File: src/rtl/riscv_pkg.sv
// riscv_pkg -- shared constants for the multi-cycle RISC-V control unit.
// Holds the ALU control encodings ({ainvert, bnegate, operation[1:0]}), the
// opcode/funct3/funct7 values the controller recognises, the FSM state enum,
// the ALU opclass used by the ALU-control decoder, and datapath mux selects.
package riscv_pkg;

  // ALU control encodings
  localparam logic [3:0] ALU_AND = 4'b0000;
  localparam logic [3:0] ALU_OR  = 4'b0001;
  localparam logic [3:0] ALU_ADD = 4'b0010;
  localparam logic [3:0] ALU_SUB = 4'b0110;
  localparam logic [3:0] ALU_SLT = 4'b0111;
  localparam logic [3:0] ALU_NOR = 4'b1100;

  // Opcodes
  localparam logic [6:0] OP_R  = 7'b0110011;
  localparam logic [6:0] OP_I  = 7'b0010011;
  localparam logic [6:0] OP_LW = 7'b0000011;
  localparam logic [6:0] OP_SW = 7'b0100011;
  localparam logic [6:0] OP_BR = 7'b1100011;

  // funct3 / funct7 values
  localparam logic [2:0] F3_ADD = 3'b000;
  localparam logic [2:0] F3_SLT = 3'b010;
  localparam logic [2:0] F3_OR  = 3'b110;
  localparam logic [2:0] F3_AND = 3'b111;
  localparam logic [2:0] F3_LSW = 3'b010;
  localparam logic [2:0] F3_BEQ = 3'b000;
  localparam logic [6:0] F7_BASE = 7'b0000000;
  localparam logic [6:0] F7_ALT  = 7'b0100000;

  // Mux selects
  localparam logic [1:0] SRCA_PC     = 2'd0;
  localparam logic [1:0] SRCA_RS1    = 2'd1;
  localparam logic [1:0] SRCA_OLDPC  = 2'd2;
  localparam logic [1:0] SRCB_RS2    = 2'd0;
  localparam logic [1:0] SRCB_FOUR   = 2'd1;
  localparam logic [1:0] SRCB_IMM    = 2'd2;
  localparam logic       PCSRC_ALU    = 1'b0;
  localparam logic       PCSRC_ALUOUT = 1'b1;
  localparam logic       ADDR_PC      = 1'b0;
  localparam logic       ADDR_ALUOUT  = 1'b1;
  localparam logic       WB_ALUOUT    = 1'b0;
  localparam logic       WB_MDR       = 1'b1;

  // Instruction class seen by the ALU-control decoder
  typedef enum logic {
    CLS_R = 1'b0,
    CLS_I = 1'b1
  } opclass_e;

  typedef enum logic [3:0] {
    ST_FETCH    = 4'd0,
    ST_DECODE   = 4'd1,
    ST_EXEC_R   = 4'd2,
    ST_EXEC_I   = 4'd3,
    ST_ALU_WB   = 4'd4,
    ST_MEM_ADDR = 4'd5,
    ST_MEM_RD   = 4'd6,
    ST_MEM_WB   = 4'd7,
    ST_MEM_WR   = 4'd8,
    ST_BRANCH   = 4'd9,
    ST_TRAP     = 4'd10
  } state_e;

endpackage

File: src/rtl/riscv_alu_ctrl_dec.sv
// riscv_alu_ctrl_dec -- combinational ALU-control decoder.
// Ports:
//   i_opclass  : CLS_R (register-register) or CLS_I (register-immediate)
//   i_funct3   : instr[14:12]
//   i_funct7   : instr[31:25] (ignored for CLS_I, where it is immediate)
//   o_alu_ctrl : ALU operation {ainvert, bnegate, operation[1:0]}
//   o_legal    : 1 when the opclass/funct combination is supported
module riscv_alu_ctrl_dec
  import riscv_pkg::*;
(
  input  opclass_e   i_opclass,
  input  logic [2:0] i_funct3,
  input  logic [6:0] i_funct7,
  output logic [3:0] o_alu_ctrl,
  output logic       o_legal
);

  logic w_f7_base;
  assign w_f7_base = (i_opclass == CLS_I) || (i_funct7 == F7_BASE);

  always_comb begin
    o_alu_ctrl = ALU_ADD;
    o_legal    = 1'b0;
    case (i_funct3)
      F3_ADD: begin
        if (w_f7_base) begin
          o_alu_ctrl = ALU_ADD;
          o_legal    = 1'b1;
        end else if (i_funct7 == F7_ALT) begin
          // only the R-type form reaches here: SUB
          o_alu_ctrl = ALU_SUB;
          o_legal    = 1'b1;
        end
      end
      F3_AND: begin
        o_alu_ctrl = ALU_AND;
        o_legal    = w_f7_base;
      end
      F3_OR: begin
        o_alu_ctrl = ALU_OR;
        o_legal    = w_f7_base;
      end
      F3_SLT: begin
        o_alu_ctrl = ALU_SLT;
        o_legal    = w_f7_base;
      end
      default: begin
        o_alu_ctrl = ALU_ADD;
        o_legal    = 1'b0;
      end
    endcase
  end

endmodule

File: src/rtl/riscv_mc_ctrl.sv
// riscv_mc_ctrl -- multi-cycle RISC-V control FSM (R/I ALU ops, lw, sw, beq).
// Inputs : clk, rst (async, active high), instr (IR), alu_zero, mem_ready.
// Outputs: alu_ctrl, alu_src_a, alu_src_b, pc_write, pc_src, ir_write,
//          mem_req, mem_we, addr_sel, reg_write, wb_sel, illegal,
//          mem_timeout, dbg_state (current FSM state for observation).
// Build option: RISCV_MC_CTRL_TRAP_EN -- when defined, an illegal instruction
// parks the FSM in TRAP (illegal held high) until reset; otherwise illegal
// pulses for one DECODE cycle and the instruction retires as a NOP.
// Handshake: a memory request (mem_req) completes in any cycle where
// mem_ready=1; the request is abandoned once it has waited MEM_WAIT_MAX cycles.
module riscv_mc_ctrl
  import riscv_pkg::*;
#(
  parameter int MEM_WAIT_MAX = 15
) (
  input  logic        clk,
  input  logic        rst,
  input  logic [31:0] instr,
  input  logic        alu_zero,
  input  logic        mem_ready,
  output logic [3:0]  alu_ctrl,
  output logic [1:0]  alu_src_a,
  output logic [1:0]  alu_src_b,
  output logic        pc_write,
  output logic        pc_src,
  output logic        ir_write,
  output logic        mem_req,
  output logic        mem_we,
  output logic        addr_sel,
  output logic        reg_write,
  output logic        wb_sel,
  output logic        illegal,
  output logic        mem_timeout,
  output logic [3:0]  dbg_state
);

  localparam int CW = $clog2(MEM_WAIT_MAX + 1);

  state_e         r_state;
  state_e         w_next;
  logic [CW-1:0]  r_wait_cnt;

  logic [6:0] w_opcode;
  logic [2:0] w_funct3;
  logic [6:0] w_funct7;
  logic       w_unused_instr_bits;
  opclass_e   w_opclass;
  logic [3:0] w_dec_alu_ctrl;
  logic       w_dec_legal;
  logic       w_legal;
  logic       w_wait_done;

  logic       w_pc_write, w_ir_write, w_mem_req, w_mem_we, w_reg_write;
  logic       w_illegal, w_timeout;

  assign w_opcode  = instr[6:0];
  assign w_funct3  = instr[14:12];
  assign w_funct7  = instr[31:25];
  assign w_unused_instr_bits = ^{instr[24:15], instr[11:7]};
  assign w_opclass = (w_opcode == OP_R) ? CLS_R : CLS_I;

  riscv_alu_ctrl_dec u_dec (
    .i_opclass  (w_opclass),
    .i_funct3   (w_funct3),
    .i_funct7   (w_funct7),
    .o_alu_ctrl (w_dec_alu_ctrl),
    .o_legal    (w_dec_legal)
  );

  always_comb begin
    w_legal = 1'b0;
    case (w_opcode)
      OP_R, OP_I:   w_legal = w_dec_legal;
      OP_LW, OP_SW: w_legal = (w_funct3 == F3_LSW);
      OP_BR:        w_legal = (w_funct3 == F3_BEQ);
      default:      w_legal = 1'b0;
    endcase
  end

  assign w_wait_done = (r_wait_cnt == CW'(MEM_WAIT_MAX));

  always_ff @(posedge clk or posedge rst) begin
    if (rst) r_state <= ST_FETCH;
    else     r_state <= w_next;
  end

  // Wait counter restarts on completion, abandonment or any state change.
  always_ff @(posedge clk or posedge rst) begin
    if (rst)
      r_wait_cnt <= '0;
    else if (mem_ready || w_timeout || (w_next != r_state))
      r_wait_cnt <= '0;
    else if (w_mem_req)
      r_wait_cnt <= r_wait_cnt + CW'(1);
  end

  always_comb begin
    w_next      = r_state;
    alu_ctrl    = 4'b0000;
    alu_src_a   = 2'd0;
    alu_src_b   = 2'd0;
    pc_src      = 1'b0;
    addr_sel    = 1'b0;
    wb_sel      = 1'b0;
    w_pc_write  = 1'b0;
    w_ir_write  = 1'b0;
    w_mem_req   = 1'b0;
    w_mem_we    = 1'b0;
    w_reg_write = 1'b0;
    w_illegal   = 1'b0;
    w_timeout   = 1'b0;
    case (r_state)
      ST_FETCH: begin
        w_mem_req = 1'b1;
        addr_sel  = ADDR_PC;
        alu_src_a = SRCA_PC;
        alu_src_b = SRCB_FOUR;
        alu_ctrl  = ALU_ADD;
        if (mem_ready) begin
          w_ir_write = 1'b1;
          w_pc_write = 1'b1;
          pc_src     = PCSRC_ALU;
          w_next     = ST_DECODE;
        end else if (w_wait_done) begin
          w_timeout = 1'b1;
          w_next    = ST_FETCH;
        end
      end
      ST_DECODE: begin
        // ALU speculatively forms the branch target from oldPC + imm
        alu_src_a = SRCA_OLDPC;
        alu_src_b = SRCB_IMM;
        alu_ctrl  = ALU_ADD;
        if (!w_legal) begin
          w_illegal = 1'b1;
`ifdef RISCV_MC_CTRL_TRAP_EN
          w_next = ST_TRAP;
`else
          w_next = ST_FETCH;
`endif
        end else begin
          case (w_opcode)
            OP_R:         w_next = ST_EXEC_R;
            OP_I:         w_next = ST_EXEC_I;
            OP_LW, OP_SW: w_next = ST_MEM_ADDR;
            OP_BR:        w_next = ST_BRANCH;
            default:      w_next = ST_FETCH;
          endcase
        end
      end
      ST_EXEC_R: begin
        alu_src_a = SRCA_RS1;
        alu_src_b = SRCB_RS2;
        alu_ctrl  = w_dec_alu_ctrl;
        w_next    = ST_ALU_WB;
      end
      ST_EXEC_I: begin
        alu_src_a = SRCA_RS1;
        alu_src_b = SRCB_IMM;
        alu_ctrl  = w_dec_alu_ctrl;
        w_next    = ST_ALU_WB;
      end
      ST_ALU_WB: begin
        w_reg_write = 1'b1;
        wb_sel      = WB_ALUOUT;
        w_next      = ST_FETCH;
      end
      ST_MEM_ADDR: begin
        alu_src_a = SRCA_RS1;
        alu_src_b = SRCB_IMM;
        alu_ctrl  = ALU_ADD;
        w_next    = (w_opcode == OP_SW) ? ST_MEM_WR : ST_MEM_RD;
      end
      ST_MEM_RD: begin
        w_mem_req = 1'b1;
        addr_sel  = ADDR_ALUOUT;
        if (mem_ready)        w_next = ST_MEM_WB;
        else if (w_wait_done) begin
          w_timeout = 1'b1;
          w_next    = ST_FETCH;
        end
      end
      ST_MEM_WB: begin
        w_reg_write = 1'b1;
        wb_sel      = WB_MDR;
        w_next      = ST_FETCH;
      end
      ST_MEM_WR: begin
        w_mem_req = 1'b1;
        w_mem_we  = 1'b1;
        addr_sel  = ADDR_ALUOUT;
        if (mem_ready)        w_next = ST_FETCH;
        else if (w_wait_done) begin
          w_timeout = 1'b1;
          w_next    = ST_FETCH;
        end
      end
      ST_BRANCH: begin
        alu_src_a  = SRCA_RS1;
        alu_src_b  = SRCB_RS2;
        alu_ctrl   = ALU_SUB;
        pc_src     = PCSRC_ALUOUT;
        w_pc_write = alu_zero;
        w_next     = ST_FETCH;
      end
      ST_TRAP: begin
`ifdef RISCV_MC_CTRL_TRAP_EN
        w_illegal = 1'b1;
        w_next    = ST_TRAP;
`else
        w_next    = ST_FETCH;
`endif
      end
      default: w_next = ST_FETCH;
    endcase
  end

  // Strobes are held low for the whole time reset is asserted.
  assign pc_write    = w_pc_write  & ~rst;
  assign ir_write    = w_ir_write  & ~rst;
  assign mem_req     = w_mem_req   & ~rst;
  assign mem_we      = w_mem_we    & ~rst;
  assign reg_write   = w_reg_write & ~rst;
  assign illegal     = w_illegal   & ~rst;
  assign mem_timeout = w_timeout   & ~rst;
  assign dbg_state   = r_state;

endmodule
File: config.mk
export PLATFORM = asap7
export DESIGN_NAME = riscv_mc_ctrl
export DESIGN_NICKNAME = d
export VERILOG_FILES = /design/src/rtl/riscv_pkg.sv /design/src/rtl/riscv_alu_ctrl_dec.sv /design/src/rtl/riscv_mc_ctrl.sv
export SDC_FILE = /design/constraint.sdc
export NUM_CORES = 1
export LEC_CHECK = 0
export BUFFER_PORTS_ARGS = -buffer_cell BUFx2_ASAP7_75t_R
export CAP_MARGIN = 0
export CORE_ASPECT_RATIO = 1.1
export CORE_MARGIN = 0.75
export CORE_UTILIZATION = 35
export CORNER = WC
export CTS_BUF_LIST = BUFx8_ASAP7_75t_R BUFx16f_ASAP7_75t_R
export DETAILED_ROUTE_END_ITERATION = 16
export PLACE_DENSITY = 0.75
export SETUP_SLACK_MARGIN = 2.0
export SYNTH_ARGS = -nofsm -noshare
export SYNTH_HDL_FRONTEND = slang
export SYNTH_SLANG_ARGS = --single-unit
File: constraint.sdc
# times in ps, capacitances in fF
create_clock -name clk -period 780 [get_ports clk]
set_clock_uncertainty 20 [all_clocks]
set_input_delay 117 -clock clk [delete_from_list [all_inputs] [get_ports clk]]
set_output_delay 117 -clock clk [all_outputs]
set_load 1 [all_outputs]
==> results of run 1 <==
[worst max-delay path: stages (launching register included)]
cell,delay [ps]
DFFASRHQNx1,137
INVx2,36
OR3x1,58
NAND2x1,25
AND4x1,48
BUFx2,31
[flip-flops by register name (all words and copies together), names as in the netlist]
signal / cells
dbg_state: 4
r_wait_cnt: 4
[path summary, 6_finish.rpt]
path | from | to | cells after the start
max in group asynchronous | rst | dbg_state[1]$_DFF_PP0_ | 2
min in group clk | r_wait_cnt[3]$_DFF_PP0_ | r_wait_cnt[3]$_DFF_PP0_ | 2
worst max-delay path | dbg_state[3]$_DFF_PP0_ | mem_timeout | 5
worst min-delay path | rst | r_wait_cnt[2]$_DFF_PP0_ | 2
worst max register to register | dbg_state[2]$_DFF_PP0_ | dbg_state[2]$_DFF_PP0_ | 4
worst min register to register | r_wait_cnt[3]$_DFF_PP0_ | r_wait_cnt[3]$_DFF_PP0_ | 2
[metal layers]
| layer | share of wire, % | routed length, um | track usage (%) | vias to the layer above |
|---|---|---|---|---|
| M7 | 0 | 0 | 0 | - |
| M6 | 0 | 0 | 0 | 0 |
| M5 | 5.8 | 16 | 3.63 | 0 |
| M4 | 11 | 31 | 2.56 | 19 |
| M3 | 48 | 133 | 12.3 | 89 |
| M2 | 35 | 97 | 11.7 | 588 |
| M1 | - | - | - | 473 |
[layout make-up]
type	instances	area share (%)
Clock buffer	3	3.06
Inverter	11	3.23
Multi-Input combinational cell	80	48.4
Sequential cell	8	17.7
Tap cell	46	7.83
Tie cell	9	2.30
Timing Repair Buffer	41	17.4
[placed cells by master, fill, tap and decap left out, drive strengths merged, types with 7 or more instances in the layout]
master	n
DFFASRHQN	8
INV	11
AND2	8
BUF	44
AND3	11
NAND2	7
TIEHI	8
AND4	12
OR3	7
[power by group through the flow]
stage               clock network, mW  logic (mW)  registers [mW]
floorplan                           0     0.00559         0.00656
global placement                    0     0.00776         0.00686
detailed placement                  0     0.00783         0.00688
CTS                            0.0137     0.00786         0.00677
global route                   0.0142     0.00831         0.00682
finish                         0.0135     0.00784         0.00677
[synth_stat cells]
cell | number | area share (%)
AND2x2 | 7 | 4.7
AND2x4 | 1 | 1.1
AND3x1 | 11 | 7.4
AND4x1 | 10 | 7.8
AND4x2 | 2 | 1.8
AND5x1 | 2 | 1.8
AO21x1 | 5 | 3.4
AO32x1 | 3 | 2.7
AOI211x1 | 1 | 1.3
BUFx2 | 6 | 3.4
BUFx3 | 2 | 1.3
BUFx6f | 3 | 3.4
DFFASRHQNx1 | 8 | 23
INVx1 | 8 | 2.7
INVx2 | 2 | 0.90
INVx4 | 1 | 0.67
MAJx2 | 1 | 1.0
NAND2x1 | 7 | 4.7
NOR2x1 | 5 | 3.4
NOR3x1 | 1 | 1.2
OA211x2 | 4 | 3.6
OA21x2 | 1 | 0.78
OA31x2 | 2 | 3.4
OAI21x1 | 2 | 1.8
OR2x2 | 2 | 1.3
OR3x1 | 6 | 4.0
OR3x2 | 1 | 0.78
OR4x1 | 3 | 2.4
OR5x1 | 1 | 0.90
TIEHIx1 | 1 | 0.34
TIELOx1 | 1 | 0.34
XNOR2x2 | 1 | 1.2
XOR2x2 | 1 | 1.2
[cells by family after synthesis]
group / count (synthesis) / synth area share [%]
AND/OR/NAND/NOR: 59 / 43.3
adder cells (fa/ha/maj): 1 / 1.01
flip-flops: 8 / 23.3
XOR/XNOR: 2 / 2.46
AO/OA/AOI/OAI: 18 / 16.9
buffers and inverters: 22 / 12.3
other: 2 / 0.672
==> impl_metrics.csv, run 1 <==
group,metric,value,unit
sta,setup_tns,0,ps
floorplanning,core,35.9,um2
floorplanning,die_h,7.90,um
finish,multi_input_area,8.30,um2
power,switching_share,27.6,%
floorplanning,dieArea,57.8,um2
sta,maxSlewHeadroom,46.3,%
grt,grtUsageTotal,6.16,%
clocking,clock_path_buffers,2,
power,power.leakage,200,nW
synthesis,netlist_area,13.0,um2
placed_design,portBuffers,41,
critical_path,crit_required,643,ps
sta,fin_crit_sh,68.2,%
critical_path,crit_type,"flop to primary output",
routing,vias,1169,
clocking,cts.repair.resized,0,
finish,register_area,3.03,um2
routing,first_pass_iters,2,
grt,grt.overflow.total,0,
critical_path,worstPathArrival,395,ps
power,p_int,0.0202,mW
clocking,ctsRootBufferMaster,"BUFx8",
grt,grt_max_degree,16,
grt,grt_pass1_vias,1081,
placed_design,dp_hpwl,234,um
floorplanning,rows,23,
routing,route.detailed.drc,0,
routing,drt_iter0_drc,36,
clocking,htreeDepth,1,
power,p_switching,0.00776,mW
worst_hold_path,hold_path_class,"input port to async pin",
critical_path,cp-start-kind,"flop",
clocking,cts-buffers-inserted,3,
floorplanning,start_util,36.3,%
placed_design,globalplace.congestion,0.486,
sta,worst_slack,248,ps
floorplanning,ioPinCount,58,
critical_path,rrSetupSlack,386,ps
sta,grt_setup_unrepaired,"false",
sta,final-hold-violation-count,0,
power,p_seq_share,24.1,%
sta,hold_ws,81.4,ps
routing,wire_per_inst,1.40,um
synthesis,synth_cells,112,
run_status,status,"completed",
routing,wirelength,278,um
routing,ant_nets,0,
synthesis,synth.avg_cell_area,0.116,um2
sta,fmax,1880,MHz
sta,worst_slew_pin_slew,172,ps
power,p_clk_share,48.1,%
synthesis,ys_ff_latch,8,
floorplanning,fp.dieW,7.32,um
clocking,clock_latency,59,ps
finish,diodes,0,
placed_design,placed_cell_area,16.6,um2
synthesis,synth_warnings,1,
synthesis,synth-seq-area-share,23.3,%
finish,final_core_util,47.7,%
grt,grt_pass1_wl,452,um
clocking,clkTransAtPathRegs,15,ps
run,maxCapViolCount,0,
finish,area_growth,31.6,%
finish,nets,190,
power,power.density,1640,mW/mm2
clocking,ctsHoldBuffers,0,
clocking,cts_setup_buffers,0,
clocking,cts_tree,"done",
placed_design,place_ws,284,ps
sta,report.final.slew_viol_count,0,
routing,via_per_inst,5.90,
power,finalPower,0.0281,mW
power,vdd_drop_max,1580,uV
sta,min_period,532,ps
finish,final_layout_size_suffix_gt1_share,46.1,%
power,comb_power_share,27.9,%
sta,setup_viol,0,
placed_design,numPlacedInstances,195,
critical_path,cp-end-kind,"primary output",
clocking,cts_sinks,8,
finish,finalInstanceArea,17.1,um2
finish,num-fill-cells,196,
critical_path,crit_path_max_fanout,11,
synthesis,synthDistinctLibCells,33,
finish,instances_no_fill,198,
(Power assumes the default switching activity.)
==> run 2: changes to the inputs <==
==> constraint.sdc (replaced) <==
# times in ps, capacitances in fF
create_clock -name clk -period 540 [get_ports clk]
set_clock_uncertainty 20 [all_clocks]
set_input_delay 81 -clock clk [delete_from_list [all_inputs] [get_ports clk]]
set_output_delay 81 -clock clk [all_outputs]
set_load 1 [all_outputs]
==> run 2 against run 1 <==
- final cell count increased by 0.51%
- sequential share of layout area decreased by 0.075 points
- final area increased by 0.43%
- sequential cell count unchanged
- utilization increased by 0.20 points
- global-route usage increased by 0.34 points
==> impl_metrics.csv, run 2 (same netlist as run 1, synthesis figures left out) <==
group,metric,value,unit
finish,final_common_cell,"BUFx2",
routing,drt_iter0_drc,41,
sta,final-hold-violation-count,0,
sta,setup_tns,0,ps
finish,finalInstanceArea,17.2,um2
critical_path,crit_type,"flop to primary output",
critical_path,cp-end-kind,"primary output",
finish,final_cell_mix,"BUFx2 (42), AND3x1 (11), AND4x1 (10)",
finish,final_layout_size_suffix_gt1_share,46.4,%
critical_path,crit_required,439,ps
sta,min_period,497,ps
placed_design,globalplace.congestion,0.486,
grt,grt_max_degree,12,
sta,fmax,2010,MHz
routing,first_pass_iters,3,
sta,fin_crit_sh,92.0,%
sta,worst_slew_pin_slew,137,ps
floorplanning,die_h,7.90,um
clocking,cts-buffers-inserted,3,
clocking,clock_latency,58,ps
placed_design,portBuffers,41,
clocking,cts_setup_buffers,0,
grt,grt_pass1_vias,1150,
grt,grt_pass1_wl,469,um
sta,setup_viol,0,
routing,via_per_inst,5.92,
floorplanning,fp.dieW,7.32,um
finish,diodes,0,
clocking,cts_tree,"done",
critical_path,cp-start-kind,"flop",
routing,wirelength,287,um
sta,grt_setup_unrepaired,"false",
critical_path,crit_path_max_fanout,11,
power,finalPower,0.0403,mW
sta,maxSlewHeadroom,57.1,%
routing,wire_per_inst,1.44,um
floorplanning,ioPinCount,58,
grt,grtUsageTotal,6.50,%
finish,area_growth,32.1,%
floorplanning,dieArea,57.8,um2
clocking,clkTransAtPathRegs,14,ps
clocking,htreeDepth,1,
power,power.leakage,201,nW
routing,route.detailed.drc,0,
routing,vias,1179,
power,vdd_drop_max,2150,uV
floorplanning,start_util,36.3,%
power,power.density,2340,mW/mm2
finish,nets,191,
placed_design,dp_hpwl,244,um
routing,route.m3.wl,144,um
run_status,status,"completed",
clocking,clock_path_buffers,2,
routing,m4_length,28,um
clocking,cts.repair.resized,0,
run,maxCapViolCount,0,
worst_hold_path,hold_path_class,"input port to async pin",
clocking,cts_sinks,8,
clocking,ctsRootBufferMaster,"BUFx8",
clocking,ctsHoldBuffers,0,
grt,grt.overflow.total,0,
routing,wl_m2,99,um
critical_path,worstPathArrival,396,ps
floorplanning,rows,23,
sta,report.final.slew_viol_count,0,
floorplanning,core,35.9,um2
placed_design,placed_cell_area,16.7,um2
routing,ant_nets,0,
run 2: cell count changes in the layout (fill, tap and decap cells not counted), sizes merged:
cell  change
BUF       +1
run 2: power by group:
group / switching, mW / internal [mW]
registers: 0.000898 / 0.00889
logic: 0.00554 / 0.00565
clock network: 0.00450 / 0.0147
total: 0.0109 / 0.0292
run 2: critical path, stage by stage, from the launching register on:
cell and delay (ps):
DFFASRHQNx1 138, INVx2 36, OR3x1 58, NAND2x1 26, AND4x1 48, BUFx2 30
run 2: stage by stage:
step	std cells	utilization (%)	hold WS [ps]	setup WS [ps]
floorplan	119	-	72.4	165
global placement	196	46.5	86.3	108
detailed placement	196	46.5	90.0	108
CTS	199	47.9	31.2	43.1
global route	199	47.9	34.2	29.1
finish	199	47.9	31.7	43.4
run 2: worst paths after layout:
| kind | start | endpoint | slack, ps | depth (start not counted) |
|---|---|---|---|---|
| hold reg to reg | r_wait_cnt[2]$_DFF_PP0_ | r_wait_cnt[2]$_DFF_PP0_ | 91 | 2 |
| setup / recovery | dbg_state[3]$_DFF_PP0_ | mem_timeout | 43 | 5 |
| min in group clk | instr[6] | dbg_state[3]$_DFF_PP0_ | 79 | 3 |
| max in group asynchronous | rst | r_wait_cnt[1]$_DFF_PP0_ | 378 | 3 |
| hold / removal | rst | dbg_state[0]$_DFF_PP0_ | 32 | 2 |
| setup reg to reg | dbg_state[2]$_DFF_PP0_ | dbg_state[2]$_DFF_PP0_ | 144 | 4 |
run 2: routing by layer:
layer	GRT usage, %	vias to the layer above	share of wire (%)
M1	-	475	-
M7	0	-	0
M3	13.2	78	50
M6	0	0	0
M4	2.63	20	9.8
M5	3.39	0	4.9
M2	12.5	606	34
run 2: cell type report:
type	count	area (um2)
Tap cell	46	1.34
Inverter	11	0.554
Sequential cell	8	3.03
Multi-Input combinational cell	80	8.30
Tie cell	9	0.394
Clock buffer	3	0.525
Timing Repair Buffer	42	3.06
Fill cell	200	18.7
==> run 3: changes to the inputs <==
--- a/config.mk
+++ b/config.mk
@@ -13,8 +13,10 @@
 export CORNER = WC
 export CTS_BUF_LIST = BUFx8_ASAP7_75t_R BUFx16f_ASAP7_75t_R
 export DETAILED_ROUTE_END_ITERATION = 16
-export PLACE_DENSITY = 0.75
+export PLACE_DENSITY = 0.74
 export SETUP_SLACK_MARGIN = 2.0
 export SYNTH_ARGS = -nofsm -noshare
 export SYNTH_HDL_FRONTEND = slang
+export SYNTH_HIERARCHICAL = 1
+export SYNTH_MINIMUM_KEEP_SIZE = 0
 export SYNTH_SLANG_ARGS = --single-unit
==> run 3 against run 2 <==
- routed wire length up 5.9%
- final cell count is 12% higher
- non-clock buffer count increased by 7
- setup slack worse by 30 ps
- maximum frequency is 5.7% lower
- total power is 6.8% higher
- first-iteration DRC count shrank 4.9%
- largest power group unchanged
- highest routed layer unchanged
==> impl_metrics.csv, run 3 <==
group,metric,value,unit
run_status,status,"completed",
floorplanning,die_h,8.11,um
synthesis,synth.avg_cell_area,0.114,um2
critical_path,worstPathArrival,426,ps
routing,route.detailed.drc,0,
routing,first_pass_iters,2,
synthesis,synthTopCellsByCount,"INVx1 (13), AND3x1 (11), DFFASRHQNx1 (8)",
placed_design,globalplace.congestion,0.485,
synthesis,synth.most_common_cell,"INVx1",
grt,grt_pass1_wl,520,um
clocking,clock_latency,58,ps
routing,wirelength,304,um
routing,via_per_inst,5.89,
clocking,clock_path_buffers,2,
sta,fin_crit_sh,97.5,%
critical_path,cp-end-kind,"primary output",
critical_path,r2r-start,"dbg_state[2]$_DFF_PP0_",
synthesis,yosysTopAreaCellShare,21.8,%
routing,wire_per_inst,1.37,um
synthesis,synthDistinctLibCells,33,
floorplanning,start_util,35.8,%
placed_design,portBuffers,41,
clocking,clkTransAtPathRegs,15,ps
finish,final_cell_mix,"BUFx2 (44), INVx1 (11), AND3x1 (11)",
finish,diodes,0,
sta,maxSlewHeadroom,49.0,%
finish,num-fill-cells,231,
critical_path,crit_type,"input port to primary output",
grt,grtUsageTotal,6.47,%
clocking,cts-buffers-inserted,3,
sta,worst_slew_pin_slew,163,ps
grt,grt_pass1_vias,1276,
synthesis,synth_area_leaders,"DFFASRHQNx1 (22%), AND3x1 (6.9%), OA21x2 (5.1%), OR2x2 (4.4%), OR3x1 (4.4%)",
sta,report.final.slew_viol_count,0,
synthesis,synth_warnings,33,
critical_path,crit_path_max_fanout,2,
routing,drt_iter0_drc,39,
grt,grt_max_degree,15,
routing,ant_nets,0,
clocking,ctsRootBufferMaster,"BUFx8",
synthesis,async_reset_ff_share,100,%
clocking,cts_sinks,8,
critical_path,crit_path_start,"instr[3]",
synthesis,yosysTopAreaCell,"DFFASRHQNx1",
synthesis,netlist_area,13.9,um2
clocking,htreeDepth,1,
finish,area_growth,37.0,%
floorplanning,fp.dieW,7.51,um
sta,final-hold-violation-count,0,
run,maxCapViolCount,0,
power,finalPower,0.0431,mW
finish,nets,212,
floorplanning,ioPinCount,58,
grt,grt.overflow.total,0,
power,vdd_drop_max,632,uV
sta,hold_ws,42.7,ps
synthesis,synth-seq-area-share,21.8,%
floorplanning,core,38.8,um2
floorplanning,dieArea,60.9,um2
synthesis,synthFlopType,"DFFASRHQNx1",
placed_design,dp_hpwl,255,um
synthesis,synth_cells,122,
floorplanning,rows,24,
clocking,cts_tree,"done",
routing,vias,1308,
power,power.leakage,239,nW
sta,setup_viol,0,
finish,final_common_cell,"BUFx2",
critical_path,crit_required,439,ps
finish,final_layout_size_suffix_gt1_share,50.6,%
placed_design,place_ws,4.25,ps
critical_path,cp-start-kind,"input port",
sta,fmax,1900,MHz
power,power.density,2260,mW/mm2
sta,min_period,526,ps
worst_hold_path,hold_path_class,"input port to async pin",
clocking,ctsHoldBuffers,0,
synthesis,ys_ff_latch,8,
sta,worst_slack,13.5,ps
[run 3: changes by cell type after synthesis, sizes merged, moves of 2 or more]
cell,previous run,this run
OAI21,2,4
OA211,4,0
OR2,2,7
AO32,3,1
OA21,1,7
AND4,12,8
OA31,2,0
INV,11,17
OR4,3,6
OR5,1,4
BUF,11,7
[run 3: area by class of cell]
| type | instances | area (um2) | share of cell area, % |
|---|---|---|---|
| Multi-Input combinational cell | 88 | 9.16 | 48.1 |
| Timing Repair Buffer | 49 | 3.70 | 19.4 |
| Sequential cell | 8 | 3.03 | 15.9 |
| Tap cell | 48 | 1.40 | 7.35 |
| Inverter | 17 | 0.831 | 4.36 |
| Clock buffer | 3 | 0.525 | 2.76 |
| Tie cell | 9 | 0.394 | 2.07 |
[run 3: power by group]
group	leakage (nW)	switching (mW)	total, mW	internal [mW]
Clock	9.90	0.00508	0.0198	0.0147
Sequential	15.4	0.000734	0.00976	0.00901
Combinational	214	0.00631	0.0136	0.00705
[run 3: logic make-up after synthesis]
group           share of synthesized area, %
simple gates                            43.2
buf+inv                                 11.6
compound gates                          19.4
flops                                   21.8
xor+xnor                                2.31
other cells                            0.630
fa+ha+maj                              0.944
[run 3: path summary, 6_finish.rpt]
check	end	slack (ps)	cells after the start
max in group asynchronous	r_wait_cnt[2]$_DFF_PP0_	425	2
setup / recovery	illegal	14	10
hold / removal	dbg_state[3]$_DFF_PP0_	43	2
min in group clk	dbg_state[1]$_DFF_PP0_	67	3
setup reg to reg	r_wait_cnt[3]$_DFF_PP0_	51	6
hold reg to reg	r_wait_cnt[2]$_DFF_PP0_	87	2
[run 3: worst max-delay path, cell delays in order]
cell	delay, ps
BUFx3	23
OR5x1	76
OR2x2	42
OA21x2	40
NAND2x1	21
AND2x2	35
AOI22x1	19
NAND2x1	23
AND3x1	37
BUFx3	28
[run 3: routing by layer]
| layer | GRT usage [%] | routed length [um] | share of wire, % | vias to the layer above |
|---|---|---|---|---|
| M1 | - | - | - | 529 |
| M2 | 13.8 | 121 | 40 | 688 |
| M3 | 13.1 | 148 | 49 | 71 |
| M4 | 2.37 | 23 | 7.6 | 20 |
| M5 | 2.02 | 10 | 3.3 | 0 |
| M6 | 0 | 0 | 0 | 0 |
| M7 | 0 | 0 | 0 | - |
[run 3: what timing repair did]
action | 4_1_cts | 5_1_grt
gates resized for setup | 0 | 9
setup buffers | 0 | 4
endpoints found under the setup margin | 0 | 1
[run 3: through the flow]
stage / instance area [um2] / utilization, % / setup TNS, ps / cells
CTS: 18.6 / 47.9 / 0 / 218
global placement: 18.1 / 46.5 / 0 / 215
finish: 19.0 / 49.0 / 0 / 222
floorplan: 14.2 / - / 0 / 129
detailed placement: 18.1 / 46.5 / 0 / 215
global route: 19.0 / 49.0 / -0.175 / 222
